The PDK used here is ASAP7 with modified .lib files: the timing, capacitance and power values were changed, while the .lef, .gds and wire RC files are unchanged. All results below are for the modified .lib, and differ from what the original PDK gives.

## src/rtl/mdu.sv

```systemverilog
// Iterative 32x32 multiply/divide unit: one radix-2 step per clock, 32 steps per op.
// Result words only update on the final step edge; cancel and reset abort cleanly.
module mdu (
  input  logic        clk,
  input  logic        rst_n,
  input  logic        start,
  input  logic [1:0]  op,
  input  logic [31:0] a,
  input  logic [31:0] b,
  input  logic        cancel,
  output logic        busy,
  output logic        done,
  output logic [31:0] hi,
  output logic [31:0] lo
);

  localparam logic [1:0] IDLE = 2'd0;
  localparam logic [1:0] RUN  = 2'd1;
  localparam logic [1:0] DONE = 2'd2;

  logic [1:0]  state;
  logic [4:0]  cnt;
  logic        is_div;
  logic        neg_q;
  logic        neg_r;
  logic        b_zero;
  logic [31:0] m;
  logic [31:0] p_hi;
  logic [31:0] p_lo;
  logic [31:0] a_r;

  logic        signed_op;
  logic [31:0] mag_a;
  logic [31:0] mag_b;
  logic [32:0] sum;
  logic [32:0] sh;
  logic [33:0] diff;
  logic [31:0] nx_hi;
  logic [31:0] nx_lo;
  logic [63:0] prod;
  logic [31:0] res_hi;
  logic [31:0] res_lo;

  assign signed_op = ~op[0];
  assign mag_a     = (signed_op && a[31]) ? -a : a;
  assign mag_b     = (signed_op && b[31]) ? -b : b;
  assign busy      = (state == RUN);
  assign done      = (state == DONE);

  // Multiply: {p_hi,p_lo} holds partial product / remaining multiplier bits.
  // Divide: p_hi is the partial remainder, p_lo shifts dividend out and quotient in.
  always_comb begin
    sum  = {1'b0, p_hi} + (p_lo[0] ? {1'b0, m} : '0);
    sh   = {p_hi, p_lo[31]};
    diff = {1'b0, sh} - {2'b0, m};
    if (is_div) begin
      if (!diff[33]) begin
        nx_hi = diff[31:0];
        nx_lo = {p_lo[30:0], 1'b1};
      end else begin
        nx_hi = sh[31:0];
        nx_lo = {p_lo[30:0], 1'b0};
      end
    end else begin
      nx_hi = sum[32:1];
      nx_lo = {sum[0], p_lo[31:1]};
    end
  end

  always_comb begin
    prod = neg_q ? -{nx_hi, nx_lo} : {nx_hi, nx_lo};
    if (!is_div) begin
      res_hi = prod[63:32];
      res_lo = prod[31:0];
    end else if (b_zero) begin
      res_hi = a_r;
      res_lo = '1;
    end else begin
      res_hi = neg_r ? -nx_hi : nx_hi;
      res_lo = neg_q ? -nx_lo : nx_lo;
    end
  end

  always_ff @(posedge clk or negedge rst_n) begin
    if (!rst_n) begin
      state  <= IDLE;
      cnt    <= '0;
      is_div <= 1'b0;
      neg_q  <= 1'b0;
      neg_r  <= 1'b0;
      b_zero <= 1'b0;
      m      <= '0;
      p_hi   <= '0;
      p_lo   <= '0;
      a_r    <= '0;
      hi     <= '0;
      lo     <= '0;
    end else begin
      case (state)
        IDLE, DONE: begin
          if (start && !cancel) begin
            state  <= RUN;
            cnt    <= '0;
            is_div <= op[1];
            neg_q  <= signed_op & (a[31] ^ b[31]);
            neg_r  <= signed_op & a[31];
            b_zero <= (b == 32'd0);
            m      <= op[1] ? mag_b : mag_a;
            p_hi   <= '0;
            p_lo   <= op[1] ? mag_a : mag_b;
            a_r    <= a;
          end else begin
            state <= IDLE;
          end
        end
        RUN: begin
          if (cancel) begin
            state <= IDLE;
          end else begin
            p_hi <= nx_hi;
            p_lo <= nx_lo;
            cnt  <= cnt + 5'd1;
            if (cnt == 5'd31) begin
              hi    <= res_hi;
              lo    <= res_lo;
              state <= DONE;
            end
          end
        end
        default: state <= IDLE;
      endcase
    end
  end

endmodule
```

## config.mk

```make
export PLATFORM = asap7
export DESIGN_NAME = mdu
export DESIGN_NICKNAME = d
export VERILOG_FILES = /design/src/rtl/mdu.sv
export SDC_FILE = /design/constraint.sdc
export NUM_CORES = 1
export LEC_CHECK = 0
export ABC_AREA = 1
export BC_NLDM_LIB_FILES = /design/modified/asap7sc7p5t_AO_RVT_FF_nldm_211120.lib /design/modified/asap7sc7p5t_INVBUF_RVT_FF_nldm_220122.lib /design/modified/asap7sc7p5t_OA_RVT_FF_nldm_211120.lib /design/modified/asap7sc7p5t_SIMPLE_RVT_FF_nldm_211120.lib /design/modified/asap7sc7p5t_SEQ_RVT_FF_nldm_220123.lib
export BUFFER_PORTS_ARGS = -buffer_cell BUFx2_ASAP7_75t_R
export CELL_PAD_IN_SITES_DETAIL_PLACEMENT = 0
export CELL_PAD_IN_SITES_GLOBAL_PLACEMENT = 1
export CORE_MARGIN = 1
export CORE_UTILIZATION = 44
export CORNER = BC
export DETAILED_ROUTE_END_ITERATION = 6
export GPL_TIMING_DRIVEN = 0
export MAX_ROUTING_LAYER = M5
export PLACE_DENSITY_LB_ADDON = 0.12
export SLEW_MARGIN = 20
export SYNTH_ARGS = -nofsm -noshare
export SYNTH_HDL_FRONTEND = slang
export SYNTH_SLANG_ARGS = --single-unit
```

## constraint.sdc

```tcl
# times in ps, capacitances in fF
create_clock -name clk -period 430 [get_ports clk]
set_input_delay 43 -clock clk [delete_from_list [all_inputs] [get_ports clk]]
set_output_delay 43 -clock clk [all_outputs]
set_load 0.5 [all_outputs]
```

## asap7_excerpts/config.mk

```make
# Excerpt of asap7/config.mk
# A value set with ?= is a default, which the design's own settings replace.
export DONT_USE_CELLS          = *x1p*_ASAP7* *xp*_ASAP7*
export DONT_USE_CELLS          += SDF* ICG*
export IO_PLACER_H             ?= M4
export IO_PLACER_V             ?= M5
export PLACE_DENSITY ?= 0.60
export MIN_ROUTING_LAYER       ?= M2
export MIN_CLK_ROUTING_LAYER   ?= M4
export MAX_ROUTING_LAYER       ?= M7
```

## asap7_excerpts/tech.lef

```lef
# Excerpt of asap7/lef/asap7_tech_1x_201209.lef
LAYER M1
  TYPE ROUTING ;
  DIRECTION VERTICAL ;
  PITCH 0.036 ;
  WIDTH 0.018 ;
END M1
LAYER M2
  TYPE ROUTING ;
  DIRECTION HORIZONTAL ;
  WIDTH 0.018 ;
  PITCH 0.045 0.036 ;
END M2
LAYER M3
  TYPE ROUTING ;
  DIRECTION VERTICAL ;
  PITCH 0.036 ;
  WIDTH 0.018 ;
END M3
LAYER M4
  TYPE ROUTING ;
  DIRECTION HORIZONTAL ;
  PITCH 0.048 ;
  WIDTH 0.024 ;
END M4
LAYER M5
  TYPE ROUTING ;
  DIRECTION VERTICAL ;
  PITCH 0.048 ;
  WIDTH 0.024 ;
END M5
LAYER M6
  TYPE ROUTING ;
  DIRECTION HORIZONTAL ;
  PITCH 0.064 ;
  WIDTH 0.032 ;
END M6
LAYER M7
  TYPE ROUTING ;
  DIRECTION VERTICAL ;
  PITCH 0.064 ;
  WIDTH 0.032 ;
  TYPE ROUTING ;
  DIRECTION VERTICAL ;
END M7
# Excerpt of asap7/lef/asap7sc7p5t_28_R_1x_220121a.lef
SITE asap7sc7p5t
  CLASS CORE ;
  SIZE 0.054 BY 0.270 ;
END asap7sc7p5t
```

## asap7_excerpts/setRC.tcl

```tcl
# Excerpt of asap7/setRC.tcl
# Resistance in kohm and capacitance in fF, per um of wire. Final timing uses extracted values instead.
set_layer_rc -layer M2 -resistance 4.62311E-02 -capacitance 1.84542E-01
set_layer_rc -layer M3 -resistance 3.63251E-02 -capacitance 1.53955E-01
set_layer_rc -layer M4 -resistance 2.03083E-02 -capacitance 1.89434E-01
set_layer_rc -layer M5 -resistance 1.93005E-02 -capacitance 1.71593E-01
set_layer_rc -layer M6 -resistance 1.18619E-02 -capacitance 1.76146E-01
set_layer_rc -layer M7 -resistance 1.25311E-02 -capacitance 1.47030E-01
set_wire_rc -signal -resistance 3.23151E-02 -capacitance 1.73323E-01
set_wire_rc -clock -resistance 5.13971E-02 -capacitance 1.44549E-01
```

## asap7_excerpts/modified/cells.lib

```liberty
/* modified .lib (not the original values) */
/* An excerpt, not the whole library; the values are the modified ones that the flow read. Cells:
   for some kinds of gate, the type with the most instances after synthesis of the first run. Some
   cells of the worst setup path after synthesis of the first run are included. Some of that path's
   arcs have their delay table, with only the index points near the path's slews and loads. Where
   several tables fit an arc's edges, the slowest sets its delay; tables that set no delay on this
   path are left out. Further tables are examples, with their first few index points only. All files
   have the units and conditions of the first. Everything else is left out. */
/* /design/modified/asap7sc7p5t_AO_RVT_FF_nldm_211120.lib (modified) */
library (asap7sc7p5t_AO_RVT_FF_nldm_211120) {
  delay_model : table_lookup;
  capacitive_load_unit (1,ff);
  leakage_power_unit : "1pW";
  time_unit : "1ps";
  voltage_unit : "1V";
  nom_voltage : 0.77;
  lu_table_template (delay_template_7x7_x1) {
    variable_1 : input_net_transition;
    variable_2 : total_output_net_capacitance;
  }
  cell (AOI21x1_ASAP7_75t_R) {
    area : 0.11664;
    leakage_power () {
      value : 138.963;
    }
    pin (Y) {
      direction : output;
      function : "(!A1 * !B) + (!A2 * !B)";
      timing () {
        related_pin : "A1";
        timing_sense : negative_unate;
        timing_type : combinational;
        cell_rise (delay_template_7x7_x1) {
          index_1 ("10, 20, 40");
          index_2 ("5.76, 11.52");
          values ( \
            "26.4466, 44.6567", \
            "29.3193, 47.6159", \
            "34.8307, 53.2982" \
          );
        }
      }
    }
    pin (A1) {
      direction : input;
      capacitance : 0.905047;
    }
    pin (A2) {
      direction : input;
      capacitance : 0.795532;
    }
    pin (B) {
      direction : input;
      capacitance : 0.906383;
    }
  }
}
/* /design/modified/asap7sc7p5t_INVBUF_RVT_FF_nldm_220122.lib (modified) */
library (asap7sc7p5t_INVBUF_RVT_FF_nldm_211120) {
  lu_table_template (delay_template_7x7_x1) {
    variable_1 : input_net_transition;
    variable_2 : total_output_net_capacitance;
  }
  cell (BUFx2_ASAP7_75t_R) {
    area : 0.0729;
    leakage_power () {
      value : 159.171;
    }
    pin (Y) {
      direction : output;
      function : "A";
    }
    pin (A) {
      direction : input;
      capacitance : 0.519338;
    }
  }
  cell (BUFx6f_ASAP7_75t_R) {
    area : 0.1458;
    pin (Y) {
      direction : output;
      function : "A";
      timing () {
        related_pin : "A";
        timing_sense : positive_unate;
        timing_type : combinational;
        cell_rise (delay_template_7x7_x1) {
          index_1 ("20, 40, 80");
          index_2 ("5.76, 11.52, 23.04");
          values ( \
            "25.6702, 30.0863, 38.2791", \
            "30.987, 35.5138, 43.7038", \
            "37.946, 42.624, 50.8268" \
          );
        }
      }
    }
    pin (A) {
      direction : input;
      capacitance : 1.19984;
    }
  }
  cell (INVx1_ASAP7_75t_R) {
    area : 0.04374;
    leakage_power () {
      value : 46.9673;
    }
    pin (Y) {
      direction : output;
      function : "!A";
      timing () {
        related_pin : "A";
        timing_sense : negative_unate;
        timing_type : combinational;
        cell_fall (delay_template_7x7_x1) {
          index_1 ("5, 10, 20, 40, 80");
          index_2 ("0.72, 1.44, 2.88");
          values ( \
            "4.0834, 5.54955, 8.46453", \
            "5.14207, 6.90494, 9.89164", \
            "6.47402, 8.83937, 12.4922", \
            "8.13539, 11.3245, 16.264", \
            "10.0973, 14.3767, 20.8983" \
          );
        }
      }
    }
    pin (A) {
      direction : input;
      capacitance : 0.594833;
    }
  }
}
/* /design/modified/asap7sc7p5t_OA_RVT_FF_nldm_211120.lib (modified) */
library (asap7sc7p5t_OA_RVT_FF_nldm_211120) {
  lu_table_template (delay_template_7x7_x1) {
    variable_1 : input_net_transition;
    variable_2 : total_output_net_capacitance;
  }
  power_lut_template (power_template_7x7_x1) {
    variable_1 : input_transition_time;
    variable_2 : total_output_net_capacitance;
  }
  cell (OAI21x1_ASAP7_75t_R) {
    area : 0.11664;
    leakage_power () {
      value : 101.648;
    }
    pin (Y) {
      direction : output;
      function : "(!A1 * !A2) + (!B)";
      timing () {
        related_pin : "A2";
        timing_sense : negative_unate;
        timing_type : combinational;
        cell_fall (delay_template_7x7_x1) {
          index_1 ("5, 10, 20");
          index_2 ("0.72, 1.44");
          values ( \
            "6.75477, 8.38782", \
            "7.74388, 9.48517", \
            "9.20212, 11.1696" \
          );
        }
      }
      internal_power () {
        related_pin : "B";
        when : "(!A1 * A2)";
        rise_power (power_template_7x7_x1) {
          index_1 ("5, 10");
          index_2 ("0.72, 1.44, 2.88");
          values ( \
            "0.318315, 0.32447, 0.33303", \
            "0.310941, 0.314655, 0.322503" \
          );
        }
      }
    }
    pin (A1) {
      direction : input;
      capacitance : 0.966584;
    }
    pin (A2) {
      direction : input;
      capacitance : 0.841558;
    }
    pin (B) {
      direction : input;
      capacitance : 1.07553;
    }
  }
}
/* /design/modified/asap7sc7p5t_SIMPLE_RVT_FF_nldm_211120.lib (modified) */
library (asap7sc7p5t_SIMPLE_RVT_FF_nldm_250407) {
  lu_table_template (delay_template_7x7) {
    variable_1 : input_net_transition;
    variable_2 : total_output_net_capacitance;
  }
  power_lut_template (power_template_7x7) {
    variable_1 : input_transition_time;
    variable_2 : total_output_net_capacitance;
  }
  cell (AND2x2_ASAP7_75t_R) {
    area : 0.08748;
    cell_leakage_power : 128.859;
    leakage_power () {
      value : 128.859;
    }
    pin (Y) {
      direction : output;
      function : "(A * B)";
      timing () {
        related_pin : "A";
        timing_sense : positive_unate;
        timing_type : combinational;
        cell_rise (delay_template_7x7) {
          index_1 ("5, 10, 20");
          index_2 ("1.44, 2.88, 5.76");
          values ( \
            "17.5918, 20.604, 25.8001", \
            "18.766, 21.7753, 26.9646", \
            "20.8615, 23.8868, 29.0915" \
          );
        }
      }
    }
    pin (A) {
      direction : input;
      capacitance : 0.582493;
    }
    pin (B) {
      direction : input;
      capacitance : 0.594321;
    }
  }
  cell (MAJx2_ASAP7_75t_R) {
    area : 0.13122;
    cell_leakage_power : 242.261;
    leakage_power () {
      value : 242.261;
    }
    pin (Y) {
      direction : output;
      function : "(A * B) + (A * C) + (B * C)";
      timing () {
        related_pin : "A";
        timing_sense : positive_unate;
        timing_type : combinational;
        cell_rise (delay_template_7x7) {
          index_1 ("5, 10, 20");
          index_2 ("1.44, 2.88, 5.76");
          values ( \
            "15.4061, 17.7897, 21.8672", \
            "16.7451, 19.125, 23.1926", \
            "19.3938, 21.7666, 25.8247" \
          );
        }
      }
    }
    pin (A) {
      direction : input;
      capacitance : 0.495067;
    }
    pin (B) {
      direction : input;
      capacitance : 0.938025;
    }
    pin (C) {
      direction : input;
      capacitance : 0.807795;
    }
  }
  cell (NAND2x1_ASAP7_75t_R) {
    area : 0.08748;
    cell_leakage_power : 116.836;
    leakage_power () {
      value : 116.836;
    }
    pin (Y) {
      direction : output;
      function : "(!A) + (!B)";
      timing () {
        related_pin : "B";
        timing_sense : negative_unate;
        timing_type : combinational;
        cell_rise (delay_template_7x7) {
          index_1 ("10, 20");
          index_2 ("0.72, 1.44, 2.88, 5.76");
          values ( \
            "7.02348, 8.92475, 12.5012, 19.4666", \
            "9.04158, 11.556, 15.5383, 22.5166" \
          );
        }
      }
      internal_power () {
        related_pin : "B";
        rise_power (power_template_7x7) {
          index_1 ("5, 10, 20");
          index_2 ("0.72, 1.44");
          values ( \
            "0.186474, 0.203877", \
            "0.170076, 0.185174", \
            "0.164278, 0.17331" \
          );
        }
      }
    }
    pin (A) {
      direction : input;
      capacitance : 0.938713;
    }
    pin (B) {
      direction : input;
      capacitance : 0.940078;
    }
  }
  cell (NOR2x1_ASAP7_75t_R) {
    area : 0.08748;
    cell_leakage_power : 81.195;
    leakage_power () {
      value : 81.195;
    }
    pin (Y) {
      direction : output;
      function : "(!A * !B)";
    }
    pin (A) {
      direction : input;
      capacitance : 1.08944;
    }
    pin (B) {
      direction : input;
      capacitance : 1.10419;
    }
  }
  cell (NOR2x2_ASAP7_75t_R) {
    area : 0.1458;
    pin (Y) {
      direction : output;
      function : "(!A * !B)";
      timing () {
        related_pin : "A";
        timing_sense : negative_unate;
        timing_type : combinational;
        cell_fall (delay_template_7x7) {
          index_1 ("20, 40");
          index_2 ("1.44, 2.88, 5.76");
          values ( \
            "14.7875, 17.9676, 23.3053", \
            "19.013, 23.1957, 30.1215" \
          );
        }
      }
    }
    pin (A) {
      direction : input;
      capacitance : 2.10831;
    }
    pin (B) {
      direction : input;
      capacitance : 2.22658;
    }
  }
  cell (OR2x2_ASAP7_75t_R) {
    area : 0.08748;
    cell_leakage_power : 108.935;
    leakage_power () {
      value : 108.935;
    }
    pin (Y) {
      direction : output;
      function : "(A) + (B)";
      timing () {
        related_pin : "A";
        timing_sense : positive_unate;
        timing_type : combinational;
        cell_rise (delay_template_7x7) {
          index_1 ("5, 10, 20");
          index_2 ("1.44, 2.88");
          values ( \
            "12.9982, 15.1415", \
            "14.4184, 16.5562", \
            "17.0952, 19.2329" \
          );
        }
      }
    }
    pin (A) {
      direction : input;
      capacitance : 0.551154;
    }
    pin (B) {
      direction : input;
      capacitance : 0.54916;
    }
  }
  cell (TIEHIx1_ASAP7_75t_R) {
    area : 0.04374;
    cell_leakage_power : 1.00322;
    leakage_power () {
      value : 1.00322;
    }
    pin (H) {
      direction : output;
      function : "1";
    }
  }
  cell (XNOR2x2_ASAP7_75t_R) {
    area : 0.16038;
    pin (Y) {
      direction : output;
      function : "(A * B) + (!A * !B)";
      timing () {
        related_pin : "A";
        timing_sense : negative_unate;
        timing_type : combinational;
        when : "!B";
        cell_fall (delay_template_7x7) {
          index_1 ("40, 80");
          index_2 ("2.88, 5.76");
          values ( \
            "37.4444, 42.1073", \
            "42.3343, 47.0111" \
          );
        }
      }
    }
    pin (A) {
      direction : input;
      capacitance : 0.952371;
    }
    pin (B) {
      direction : input;
      capacitance : 0.892619;
    }
  }
  cell (XOR2x2_ASAP7_75t_R) {
    area : 0.16038;
    cell_leakage_power : 171.915;
    leakage_power () {
      value : 171.915;
    }
    pin (Y) {
      direction : output;
      function : "(A * !B) + (!A * B)";
    }
    pin (A) {
      direction : input;
      capacitance : 0.876327;
    }
    pin (B) {
      direction : input;
      capacitance : 0.951931;
    }
  }
}
/* /design/modified/asap7sc7p5t_SEQ_RVT_FF_nldm_220123.lib (modified) */
library (asap7sc7p5t_SEQ_RVT_FF_nldm_220123) {
  lu_table_template (delay_template_7x7) {
    variable_1 : input_net_transition;
    variable_2 : total_output_net_capacitance;
  }
  power_lut_template (passive_power_template_7x1) {
    variable_1 : input_transition_time;
  }
  cell (DFFASRHQNx1_ASAP7_75t_R) {
    area : 0.37908;
    leakage_power () {
      value : 217.365;
    }
    pin (QN) {
      direction : output;
      function : "IQN";
      timing () {
        related_pin : "CLK";
        timing_sense : non_unate;
        timing_type : rising_edge;
        cell_rise (delay_template_7x7) {
          index_1 ("5, 10");
          index_2 ("2.88, 5.76");
          values ( \
            "56.4926, 68.2997", \
            "58.3567, 70.1615" \
          );
        }
      }
    }
    pin (CLK) {
      direction : input;
      capacitance : 0.467931;
      internal_power () {
        when : "(!D * !RESETN * !SETN * !QN)";
        rise_power (passive_power_template_7x1) {
          index_1 ("5, 10, 20");
          values ( \
            "0.197355, 0.194499, 0.191733" \
          );
        }
      }
    }
    pin (D) {
      direction : input;
      capacitance : 0.579789;
    }
    pin (RESETN) {
      direction : input;
      capacitance : 0.746705;
    }
    pin (SETN) {
      direction : input;
      capacitance : 1.08295;
    }
    ff (IQN,IQNN) {
      clear : "!SETN";
      clocked_on : "CLK";
      next_state : "!D";
      preset : "!RESETN";
    }
  }
}
```

(results with the modified .lib)
Use of the excerpt's cells after synthesis of the first run
Cells by type
  NAND2x1: number 848, total area 74.183 µm²
  INVx1: number 639, total area 27.950 µm²
  OAI21x1: number 249, total area 29.043 µm²
  DFFASRHQNx1: number 203, total area 76.953 µm²
  AOI21x1: number 131, total area 15.280 µm²
  BUFx2: number 103, total area 7.509 µm²
  NOR2x1: number 98, total area 8.573 µm²
  XOR2x2: number 82, total area 13.151 µm²
  XNOR2x2: number 46, total area 7.377 µm²
  OR2x2: number 33, total area 2.887 µm²
  MAJx2: number 27, total area 3.543 µm²
  AND2x2: number 23, total area 2.012 µm²
  BUFx6f: number 8, total area 1.166 µm²
  NOR2x2: number 8, total area 1.166 µm²
  TIEHIx1: number 1, total area 0.044 µm²
  types not in the excerpt (25): number 645, total area 77.449 µm²
  total: number 3144, total area 348.287 µm²

Worst setup path after synthesis of the first run, arc by arc
Ideal clock, no wire load.
Start of the path
  path kind: reg-to-reg
  clock arrival at the launching flip-flop: 0.0 ps
Arcs
  DFFASRHQNx1: timing arc CLK to QN, transitions rise to rise, slew at the input 0.0 ps, fanout 6, load 4.61 fF, cell delay 61.7 ps, output arrival 61.7 ps
  XNOR2x2: timing arc A to Y, transitions rise to fall, slew at the input 45.5 ps, fanout 4, load 3.61 fF, cell delay 39.3 ps, output arrival 101.0 ps
  NAND2x1: timing arc B to Y, transitions fall to rise, slew at the input 16.0 ps, fanout 3, load 4.11 fF, cell delay 17.3 ps, output arrival 118.3 ps
  NOR2x2: timing arc A to Y, transitions rise to fall, slew at the input 27.4 ps, fanout 3, load 2.13 fF, cell delay 18.1 ps, output arrival 136.4 ps
  NAND2x1: timing arc B to Y, transitions fall to rise, slew at the input 19.6 ps, fanout 3, load 2.70 fF, cell delay 14.9 ps, output arrival 151.3 ps
  NOR2x1: timing arc A to Y, transitions rise to fall, slew at the input 20.5 ps, fanout 2, load 1.81 fF, cell delay 19.5 ps, output arrival 170.8 ps
  AOI21x1: timing arc A1 to Y, transitions fall to rise, slew at the input 22.2 ps, fanout 7, load 6.87 fF, cell delay 33.5 ps, output arrival 204.3 ps
  BUFx6f: timing arc A to Y, transitions rise to rise, slew at the input 56.0 ps, fanout 10, load 9.68 fF, cell delay 36.9 ps, output arrival 241.2 ps
  NAND2x1: timing arc B to Y, transitions rise to fall, slew at the input 21.6 ps, fanout 1, load 0.91 fF, cell delay 7.5 ps, output arrival 248.6 ps
  NAND2x1: timing arc A to Y, transitions fall to rise, slew at the input 9.6 ps, fanout 1, load 0.79 fF, cell delay 8.5 ps, output arrival 257.2 ps
  AOI21x1: timing arc A2 to Y, transitions rise to fall, slew at the input 9.5 ps, fanout 6, load 6.42 fF, cell delay 22.9 ps, output arrival 280.0 ps
  NAND2x1: timing arc A to Y, transitions fall to rise, slew at the input 43.6 ps, fanout 3, load 2.29 fF, cell delay 21.1 ps, output arrival 301.1 ps
  INVx1: timing arc A to Y, transitions rise to fall, slew at the input 24.0 ps, fanout 2, load 1.85 fF, cell delay 10.5 ps, output arrival 311.6 ps
  NAND2x1: timing arc B to Y, transitions fall to rise, slew at the input 12.8 ps, fanout 2, load 1.71 fF, cell delay 10.4 ps, output arrival 322.0 ps
  NOR2x1: timing arc B to Y, transitions rise to fall, slew at the input 14.3 ps, fanout 2, load 2.03 fF, cell delay 16.0 ps, output arrival 338.0 ps
  NAND2x1: timing arc A to Y, transitions fall to rise, slew at the input 22.5 ps, fanout 2, load 1.88 fF, cell delay 14.9 ps, output arrival 352.9 ps
  NAND2x1: timing arc B to Y, transitions rise to fall, slew at the input 17.5 ps, fanout 1, load 0.88 fF, cell delay 6.9 ps, output arrival 359.8 ps
  XOR2x2: timing arc A to Y, transitions fall to rise, slew at the input 10.7 ps, fanout 1, load 0.84 fF, cell delay 26.4 ps, output arrival 386.3 ps
  OAI21x1: timing arc A2 to Y, transitions rise to fall, slew at the input 8.4 ps, fanout 1, load 0.91 fF, cell delay 7.9 ps, output arrival 394.1 ps
  NAND2x1: timing arc A to Y, transitions fall to rise, slew at the input 14.3 ps, fanout 1, load 0.59 fF, cell delay 9.2 ps, output arrival 403.4 ps
  INVx1: timing arc A to Y, transitions rise to fall, slew at the input 9.6 ps, fanout 1, load 0.84 fF, cell delay 5.4 ps, output arrival 408.7 ps
  OAI21x1: timing arc A2 to Y, transitions fall to rise, slew at the input 6.0 ps, fanout 1, load 0.58 fF, cell delay 8.3 ps, output arrival 417.0 ps
End of the path
  arrival time: 417.0 ps
  required time: 410.9 ps
  setup slack: -6.1 ps

(results with the modified .lib)
==> metrics.cfg, run 1 <==
[floorplanning]
start_util_pct = 44.6
pin_count = 136
fp.coreArea_sq_um = 781
die_area_sq_um = 908
rows = 103
die_w_um = 30.1
fp.dieH_um = 30.1

[sta]
worst_slack_ps = -43.8
layout_worst_path_cycle_share_pct = 110
hold_violations = 0
setup_viol = 32
rsz0062_at_grt = yes
fmax_ghz = 2.11
post-route-min-period_ps = 474
tightest_slew_ps = 241
fin_setup_tns_ps = -902
skew_ps = 9.23
slew_headroom_pct = 24.8
holdWs_ps = 2.18
slew_viol_final = 0

[clock_tree]
clk_pin_slew_worst_paths_ps = 20
cts_root_buf = BUFx8
cts_sinks = 203
tritoncts = done
clock_latency_ps = 105
cts_max_path_buffers = 3
htree_levels = 1
cts_buffers = 16

[logic_synthesis]
synth_compound_area_share_pct = 24.4
synth-async-reset-ratio_pct = 100
yosysWarnings = 1
synthSimpleGateAreaFrac_pct = 35.0
seq_area_frac_synth_pct = 22.1
syn_inst = 3144
synth_comb_area_leader = simple AND/OR/NAND/NOR gates
synthFlopType = DFFASRHQNx1
syn_avg_cell_area_sq_um = 0.111
synthAdderAreaFrac_pct = 1.13
synth_xor_xnor_area_share_pct = 6.35
netlist_area_sq_um = 348
ys_ff_latch = 203
ys_types = 40

[cells_and_area]
multi_input_area_sq_um = 238
seq_area_sq_um = 77.0
drive_gt1_share_pct = 28.7
final_cells = 4066
fin_nets = 3870
nFillCells = 4475
areaGrowthSynthToFinish_pct = 19.3
antenna_cells = 0

[drt]
num_vias = 29866
wirelength_um = 11900
drc_errors = 0
wire_per_inst_um = 2.91
first_pass_iters = 4
postRouteAntennaNets = 0
viasPerCell = 7.35
drt_iter0_drc = 492

[pwr]
vdd_drop_max_uv = 7280
power.density_nw_per_um2 = 16700
p_leak_nw = 394
finalPower_mw = 6.96

[grt]
grt_usage_pct = 20.2
grt_max_degree = 60
grt_pass1_vias = 26299
grt_pass1_wl_um = 16700
grt-ovfl-total = 0

[setup_path]
path_class = reg2reg
cp-start-kind = register
crit_path_end_kind = register
arrival_ps = 558
required_ps = 514
path_max_fanout = 10

[placed_design]
place_congestion = 0.731
dp_hpwl_um = 9630
io_buffers = 134
dp_cells = 3741

[run_status]
violations = setup timing
status = finished with violations

[hold_path]
min_path_type = in2async

[job]
maxCapViolations = 0

## cell type report
class	count	area share (%)
multi-input cells	2165	57.4
clock inverters	5	0.235
repair buffers	436	8.73
flip-flops and latches	203	18.5
well taps	258	1.81
inverters	651	7.07
plain buffers	122	2.67
tie cells	203	2.14
clock buffers	23	1.46
## through the flow
| stage | setup slack, ps | utilization, % | area (sq um) |
|---|---|---|---|
| floorplan | -1.08 | - | 357 |
| detailed placement | -80.4 | 48.1 | 376 |
| finish | -43.8 | 53.2 | 416 |
| CTS | -31.6 | 52.6 | 411 |
| global route | -53.6 | 53.2 | 416 |
| global placement | -79.7 | 48.0 | 375 |
## cell families after synthesis
kind of cell,Yosys count
AND/OR/NAND/NOR,1246
other,1
XOR/XNOR,137
flip-flops,203
buffers and inverters,775
adder cells (fa/ha/maj),29
AO/OA/AOI/OAI,753
## cell usage after synthesis, types with 9 or more instances
master,instances,area (sq um)
AND2x2,23,2.01
AND3x1,15,1.31
AND4x1,11,1.12
AO21x1,128,11.2
AO22x1,47,6.17
AO32x1,10,1.17
AOI21x1,131,15.3
AOI22x1,35,5.10
BUFx2,103,7.51
BUFx3,10,0.875
DFFASRHQNx1,203,77.0
INVx1,639,27.9
INVx2,11,0.642
MAJx2,27,3.54
NAND2x1,848,74.2
NAND2x2,17,2.48
NAND3x1,147,23.6
NOR2x1,98,8.57
OA21x2,119,12.1
OA22x2,12,1.75
OAI21x1,249,29.0
OAI22x1,9,1.31
OR2x2,33,2.89
OR3x1,26,2.27
OR4x1,11,1.12
XNOR2x2,46,7.38
XOR2x2,82,13.2
## layout by cell type (no fill, tap or decap), types with 72 or more instances in the layout
| cell type | instances |
|---|---|
| XOR2x2 | 82 |
| TIEHIx1 | 203 |
| NAND2x2 | 72 |
| OA21x2 | 119 |
| AOI21x1 | 131 |
| DFFASRHQNx1 | 203 |
| NOR2x1 | 86 |
| BUFx3 | 171 |
| OAI21x1 | 249 |
| NAND2x1 | 793 |
| BUFx2 | 349 |
| AO21x1 | 125 |
| INVx1 | 600 |
| NAND3x1 | 135 |
## worst max-delay path, stage by stage (launching register included)
cell         delay (ps)
DFFASRHQNx1          54
BUFx6f               34
BUFx12f              33
OR3x1                27
NAND2x1              16
NOR2x1               16
NAND3x1              17
NAND2x1              12
NAND2x1              12
NAND2x1              13
OR2x2                18
AOI21x1              11
AOI21x1              27
NAND2x2              20
NOR2x2               21
NAND2x2              14
OAI21x1              19
XOR2x1               24
AO21x1               23
NAND2x1              12
INVx1                 6
OAI21x1               9
## registers in the layout (all words and copies together) (netlist names)
| register | flops |
|---|---|
| state | 2 |
| lo | 32 |
| is_div | 1 |
| hi | 32 |
| neg_q | 1 |
| cnt | 5 |
| p_hi | 32 |
| m | 32 |
| a_r | 32 |
| p_lo | 32 |
| neg_r | 1 |
| b_zero | 1 |
## power breakdown
group | internal, mW | switching, mW
sequential | 0.474 | 0.150
clock | 0.316 | 0.297
combinational | 2.02 | 3.69
total | 2.81 | 4.14
## final timing paths
kind | slack, ps | to | startpoint | cells past startpoint
setup / recovery | -44 | hi[15] | p_lo[0] | 21
hold / removal | 2 | cnt[3] | rst_n | 4
setup reg to reg | -44 | hi[15] | p_lo[0] | 21
hold reg to reg | 45 | hi[10] | hi[10] | 1
max in group asynchronous | 321 | hi[29] | rst_n | 5
min in group clk | 4 | m[14] | b[14] | 5
## metal layers
metal	global-route usage, %	vias to the layer above	routed length, um
M3	33.4	2010	5990
M4	3.05	191	1250
M6	-	0	0
M2	35.9	16741	4270
M7	-	-	0
M5	2.65	0	336
M1	-	10924	-
## timing repair
action | 4_1_cts | 5_1_grt
endpoints found under the setup margin | 62 | 62
gates cloned | 4 | 0
pin swaps | 94 | 68
hold buffers | 119 | 0
resized for setup | 124 | 55
setup buffers | 150 | 26
endpoints found under the hold margin | 138 | 0
Power figures use the tool's default switching activity.
==> run 2: changes to the inputs <==
- SKIP_CTS_REPAIR_TIMING: not set -> 1
(results with the modified .lib)
==> metrics.cfg, run 2 (synthesis results as in run 1) <==
[run_status]
status = finished with violations
violations = setup timing

[sta]
fmax_ghz = 2.03
setup_viol = 47
layout_worst_path_cycle_share_pct = 115
slew_viol_final = 0
skew_ps = 9.55
tightest_slew_ps = 232
worst_slack_ps = -63.4
post-route-min-period_ps = 493
hold_violations = 0
slew_headroom_pct = 27.4
rsz0062_at_grt = yes

[drt]
postRouteAntennaNets = 0
num_vias = 29485
viasPerCell = 7.38
first_pass_iters = 4
drc_errors = 0
drt_iter0_drc = 473
wire_per_inst_um = 2.91
wirelength_um = 11600

[cells_and_area]
final_common_cell = NAND2x1
fin_nets = 3801
drive_gt1_share_pct = 26.3
areaGrowthSynthToFinish_pct = 17.0
final_cells = 3997
fin_area_sq_um = 407
final_cell_mix = 813 x NAND2x1, 613 x INVx1, 336 x BUFx2
nFillCells = 4499
multi_input_area_sq_um = 236
seq_area_sq_um = 77.0
antenna_cells = 0

[pwr]
power_frac_clock_pct = 9.0
p_switching_mw = 4.05
combinationalPowerShare_pct = 81.4
sw_frac_of_total_pct = 59.9
vdd_drop_max_uv = 6820
p_int_mw = 2.71
pwr-share-seq_pct = 9.6
p_leak_nw = 379
power.density_nw_per_um2 = 16600

[floorplanning]
die_area_sq_um = 908
die_w_um = 30.1
fp.dieH_um = 30.1
fp.coreArea_sq_um = 781
rows = 103
pin_count = 136
start_util_pct = 44.6

[clock_tree]
clock_latency_ps = 105
tritoncts = done
cts_max_path_buffers = 3
clk_pin_slew_worst_paths_ps = 19
cts_root_buf = BUFx8
cts_buffers = 16
htree_levels = 1
cts_sinks = 203

[setup_path]
timing.rr.start = m[21]
ff2ff_setup_slack_ps = -63
cp-start-kind = register
crit_path_end_kind = register
slowest_delay_ps = 82
arrival_ps = 575
path_cells = BUFx3, NAND2x1, MAJx2, OAI21x1, INVx1, NAND2x1, NAND2x1, NAND2x1, AOI21x1, BUFx6f, BUFx6f, NAND2x2, NAND2x1, AOI21x1, NAND2x1, NOR2x1, NAND3x1, NAND2x1, NAND2x1, XOR2x2, INVx1, OAI21x1, NAND2x1, NAND2x1
path_class = reg2reg
ff2ff_path_depth = 24
reg2reg_to = hi[21]
path_max_fanout = 8
crit_path_top_delay_cell = DFFASRHQNx1
cp_common_cell = NAND2x1
required_ps = 512

[placed_design]
dp_cells = 3741
io_buffers = 134
place_area_sq_um = 376
dp_hpwl_um = 9630
place_congestion = 0.731

[grt]
grt_max_degree = 60
grt-ovfl-total = 0
grt_usage_pct = 19.3
grt_pass1_wl_um = 15900
grt_pass1_vias = 24663

[job]
maxCapViolations = 0

[hold_path]
min_to = m[3]
min_path_cells = 4
min_from = b[3]
min_path_type = in2reg

## run 2: cell types whose count changed in the layout (fill, tap and decap cells not counted), moves of 6 or more
cell | before | now
BUFx3 | 171 | 116
INVx2 | 45 | 34
BUFx2 | 349 | 336
NAND2x1 | 793 | 813
INVx1 | 600 | 613
BUFx6f | 22 | 16
NAND2x2 | 72 | 52
## run 2: routing by layer
| layer | track usage (%) | wire [um] | vias to the layer above |
|---|---|---|---|
| M7 | - | 0 | - |
| M6 | - | 0 | 0 |
| M3 | 31.7 | 5910 | 1898 |
| M2 | 35.0 | 4300 | 16623 |
| M5 | 2.57 | 301 | 0 |
| M1 | - | - | 10793 |
| M4 | 2.26 | 1110 | 171 |
## run 2: cell type report
type	instances	share of cell area (%)
sequential	203	18.9
clock inverter	5	0.240
inverter	651	7.15
clock buffer	23	1.49
tap	258	1.85
buffer	124	2.77
tie	203	2.18
multi-input combinational	2165	58.0
timing repair buffer	365	7.40
## run 2: critical path, delay by kind of cell, from the launching register on
kind	cells	cell delay, ps
buf+inv	5	111
compound gates	4	56
xor+xnor	1	26
fa+ha+maj	1	18
simple gates	13	167
flops	1	82
## run 2: how the worst max path moves through the flow
stage	from	to	slack, ps	cells past startpoint
2_1_floorplan	p_hi[1]	hi[16]	-1	23
5_1_grt	m[30]	hi[21]	-70	23
3_5_place_dp	m[21]	hi[16]	-80	21
3_3_place_gp	m[21]	hi[16]	-80	21
4_1_cts	p_hi[1]	hi[21]	-81	24
6_report	m[21]	hi[21]	-63	24
## run 2: power by group through the flow
stage | clock [mW] | combinational [mW] | sequential, mW
after global placement | 0 | 4.82 | 0.674
after floorplan | 0 | 4.05 | 0.628
after detailed placement | 0 | 4.85 | 0.668
final | 0.610 | 5.51 | 0.650
after global routing | 0.635 | 5.71 | 0.656
after CTS | 0.613 | 4.86 | 0.659
## run 2: stage by stage
stage	setup TNS (ps)	total power, mW	util, %	worst slack, ps	hold slack (ps)
finish	-1627	6.77	52.2	-63.4	1.90
global route	-1834	7.01	52.2	-70.3	0.217
CTS	-3263	6.13	49.0	-81.0	-57.5
detailed placement	-3005	5.52	48.1	-80.4	44.8
global placement	-3924	5.49	48.0	-79.7	44.3
floorplan	-1.70	4.68	-	-1.08	22.4
==> run 3: changes to the inputs <==
- CORE_MARGIN: 1 -> 1.2
- CTS_CLUSTER_SIZE: not set -> 10
(results with the modified .lib)
==> metrics.cfg, run 3 (synthesis results as in run 1) <==
[cells_and_area]
final_cells = 4020
antenna_cells = 0
areaGrowthSynthToFinish_pct = 17.3
utilization_pct = 52.3
fin_nets = 3833
final_cell_mix = 820 x NAND2x1, 622 x INVx1, 370 x BUFx2
final_common_cell = NAND2x1
drive_gt1_share_pct = 26.2
fin_area_sq_um = 408

[sta]
slew_viol_final = 0
skew_ps = 11.4
worst_slack_ps = -68.6
fin_setup_tns_ps = -1668
tightest_slew_ps = 204
holdWs_ps = 3.06
setup_viol = 44
slew_headroom_pct = 36.3
post-route-min-period_ps = 499
layout_worst_path_cycle_share_pct = 116
rsz0062_at_grt = yes
fmax_ghz = 2.01
hold_violations = 0

[drt]
wire_per_inst_um = 2.90
drt_iter0_drc = 435
m4RoutedLength_um = 1110
first_pass_iters = 4
routed-wl-m3_um = 5740
num_vias = 29462
drc_errors = 0
viasPerCell = 7.33
wirelength_um = 11600
wirelength_m2_um = 4350
postRouteAntennaNets = 0

[setup_path]
path_class = reg2reg
arrival_ps = 585
timing.rr.start = m[19]
ff2ff_setup_slack_ps = -69
crit_path_end_kind = register
path_max_fanout = 8
cp-start-kind = register
cp-endpoint = hi[23]
ff2ff_path_depth = 26
required_ps = 517
crit_path_start = m[19]
reg2reg_to = hi[23]

[clock_tree]
cts_sinks = 203
clk_pin_slew_worst_paths_ps = 14
cts_root_buf = BUFx8
cts_buffers = 24
clock_latency_ps = 112
htree_levels = 1
cts_max_path_buffers = 3
tritoncts = done

[floorplanning]
fp.dieH_um = 30.5
start_util_pct = 44.6
die_area_sq_um = 932
pin_count = 136
die_w_um = 30.5
fp.coreArea_sq_um = 781
rows = 103

[hold_path]
min_path_type = in2reg

[placed_design]
dp_hpwl_um = 9580
dp_cells = 3741
pre_cts_ws_ps = -80.3
place_area_sq_um = 376
io_buffers = 134
place_congestion = 0.734

[grt]
grt_usage_pct = 18.6
grt_max_degree = 70
grt_pass1_vias = 24707
grt_pass1_wl_um = 15900
grt-ovfl-total = 0

[pwr]
p_leak_nw = 380
power.density_nw_per_um2 = 16400
finalPower_mw = 6.71
vdd_drop_max_uv = 6930

[job]
maxCapViolations = 0

[run_status]
status = finished with violations
violations = setup timing

-- run 3: how the worst min path moves through the flow --
stage	start	endpoint	slack (ps)	depth (start not counted)
floorplan	rst_n	a_r[0]	22	0
global placement	hi[10]	hi[10]	44	1
global route	a[30]	a_r[30]	0.07	4
CTS	rst_n	hi[29]	-76	1
detailed placement	hi[10]	hi[10]	45	1
finish	b[24]	p_lo[24]	3	6
-- run 3: layer usage --
metal	GRT usage [%]	vias to the layer above	share of wire [%]
M7	-	-	0
M6	-	0	0
M5	3.38	0	3.8
M4	2.67	205	9.6
M3	29.8	1873	49
M2	33.3	16536	37
M1	-	10848	-
-- run 3: area by class of cell --
class / instances / area [sq um]
fillers: 4537 / 372
multi-input cells: 2165 / 236
flip-flops and latches: 203 / 77.0
repair buffers: 389 / 31.4
inverters: 651 / 29.0
plain buffers: 124 / 11.3
tie cells: 203 / 8.88
clock buffers: 26 / 7.65
well taps: 258 / 7.52
clock inverters: 1 / 0.102
-- run 3: power breakdown --
part / total, mW / switching [mW] / internal, mW
logic: 5.36 / 3.51 / 1.86
registers: 0.651 / 0.175 / 0.476
clock network: 0.696 / 0.296 / 0.399
-- run 3: worst max-delay path, cell delays in order (launching register included) --
cell,delay [ps]
DFFASRHQNx1,75
BUFx3,37
NAND2x1,9
MAJx2,19
OAI21x1,11
NAND2x1,11
NAND2x1,8
NAND2x1,8
NAND2x1,10
AOI21x1,16
BUFx6f,29
BUFx6f,27
NAND2x2,5
NAND2x1,8
AOI21x1,21
NAND2x1,26
INVx1,8
NAND2x1,15
BUFx3,25
OAI21x1,11
NAND3x1,25
INVx2,12
NAND3x1,11
NAND3x1,7
NAND2x1,12
INVx1,6
OAI21x1,9
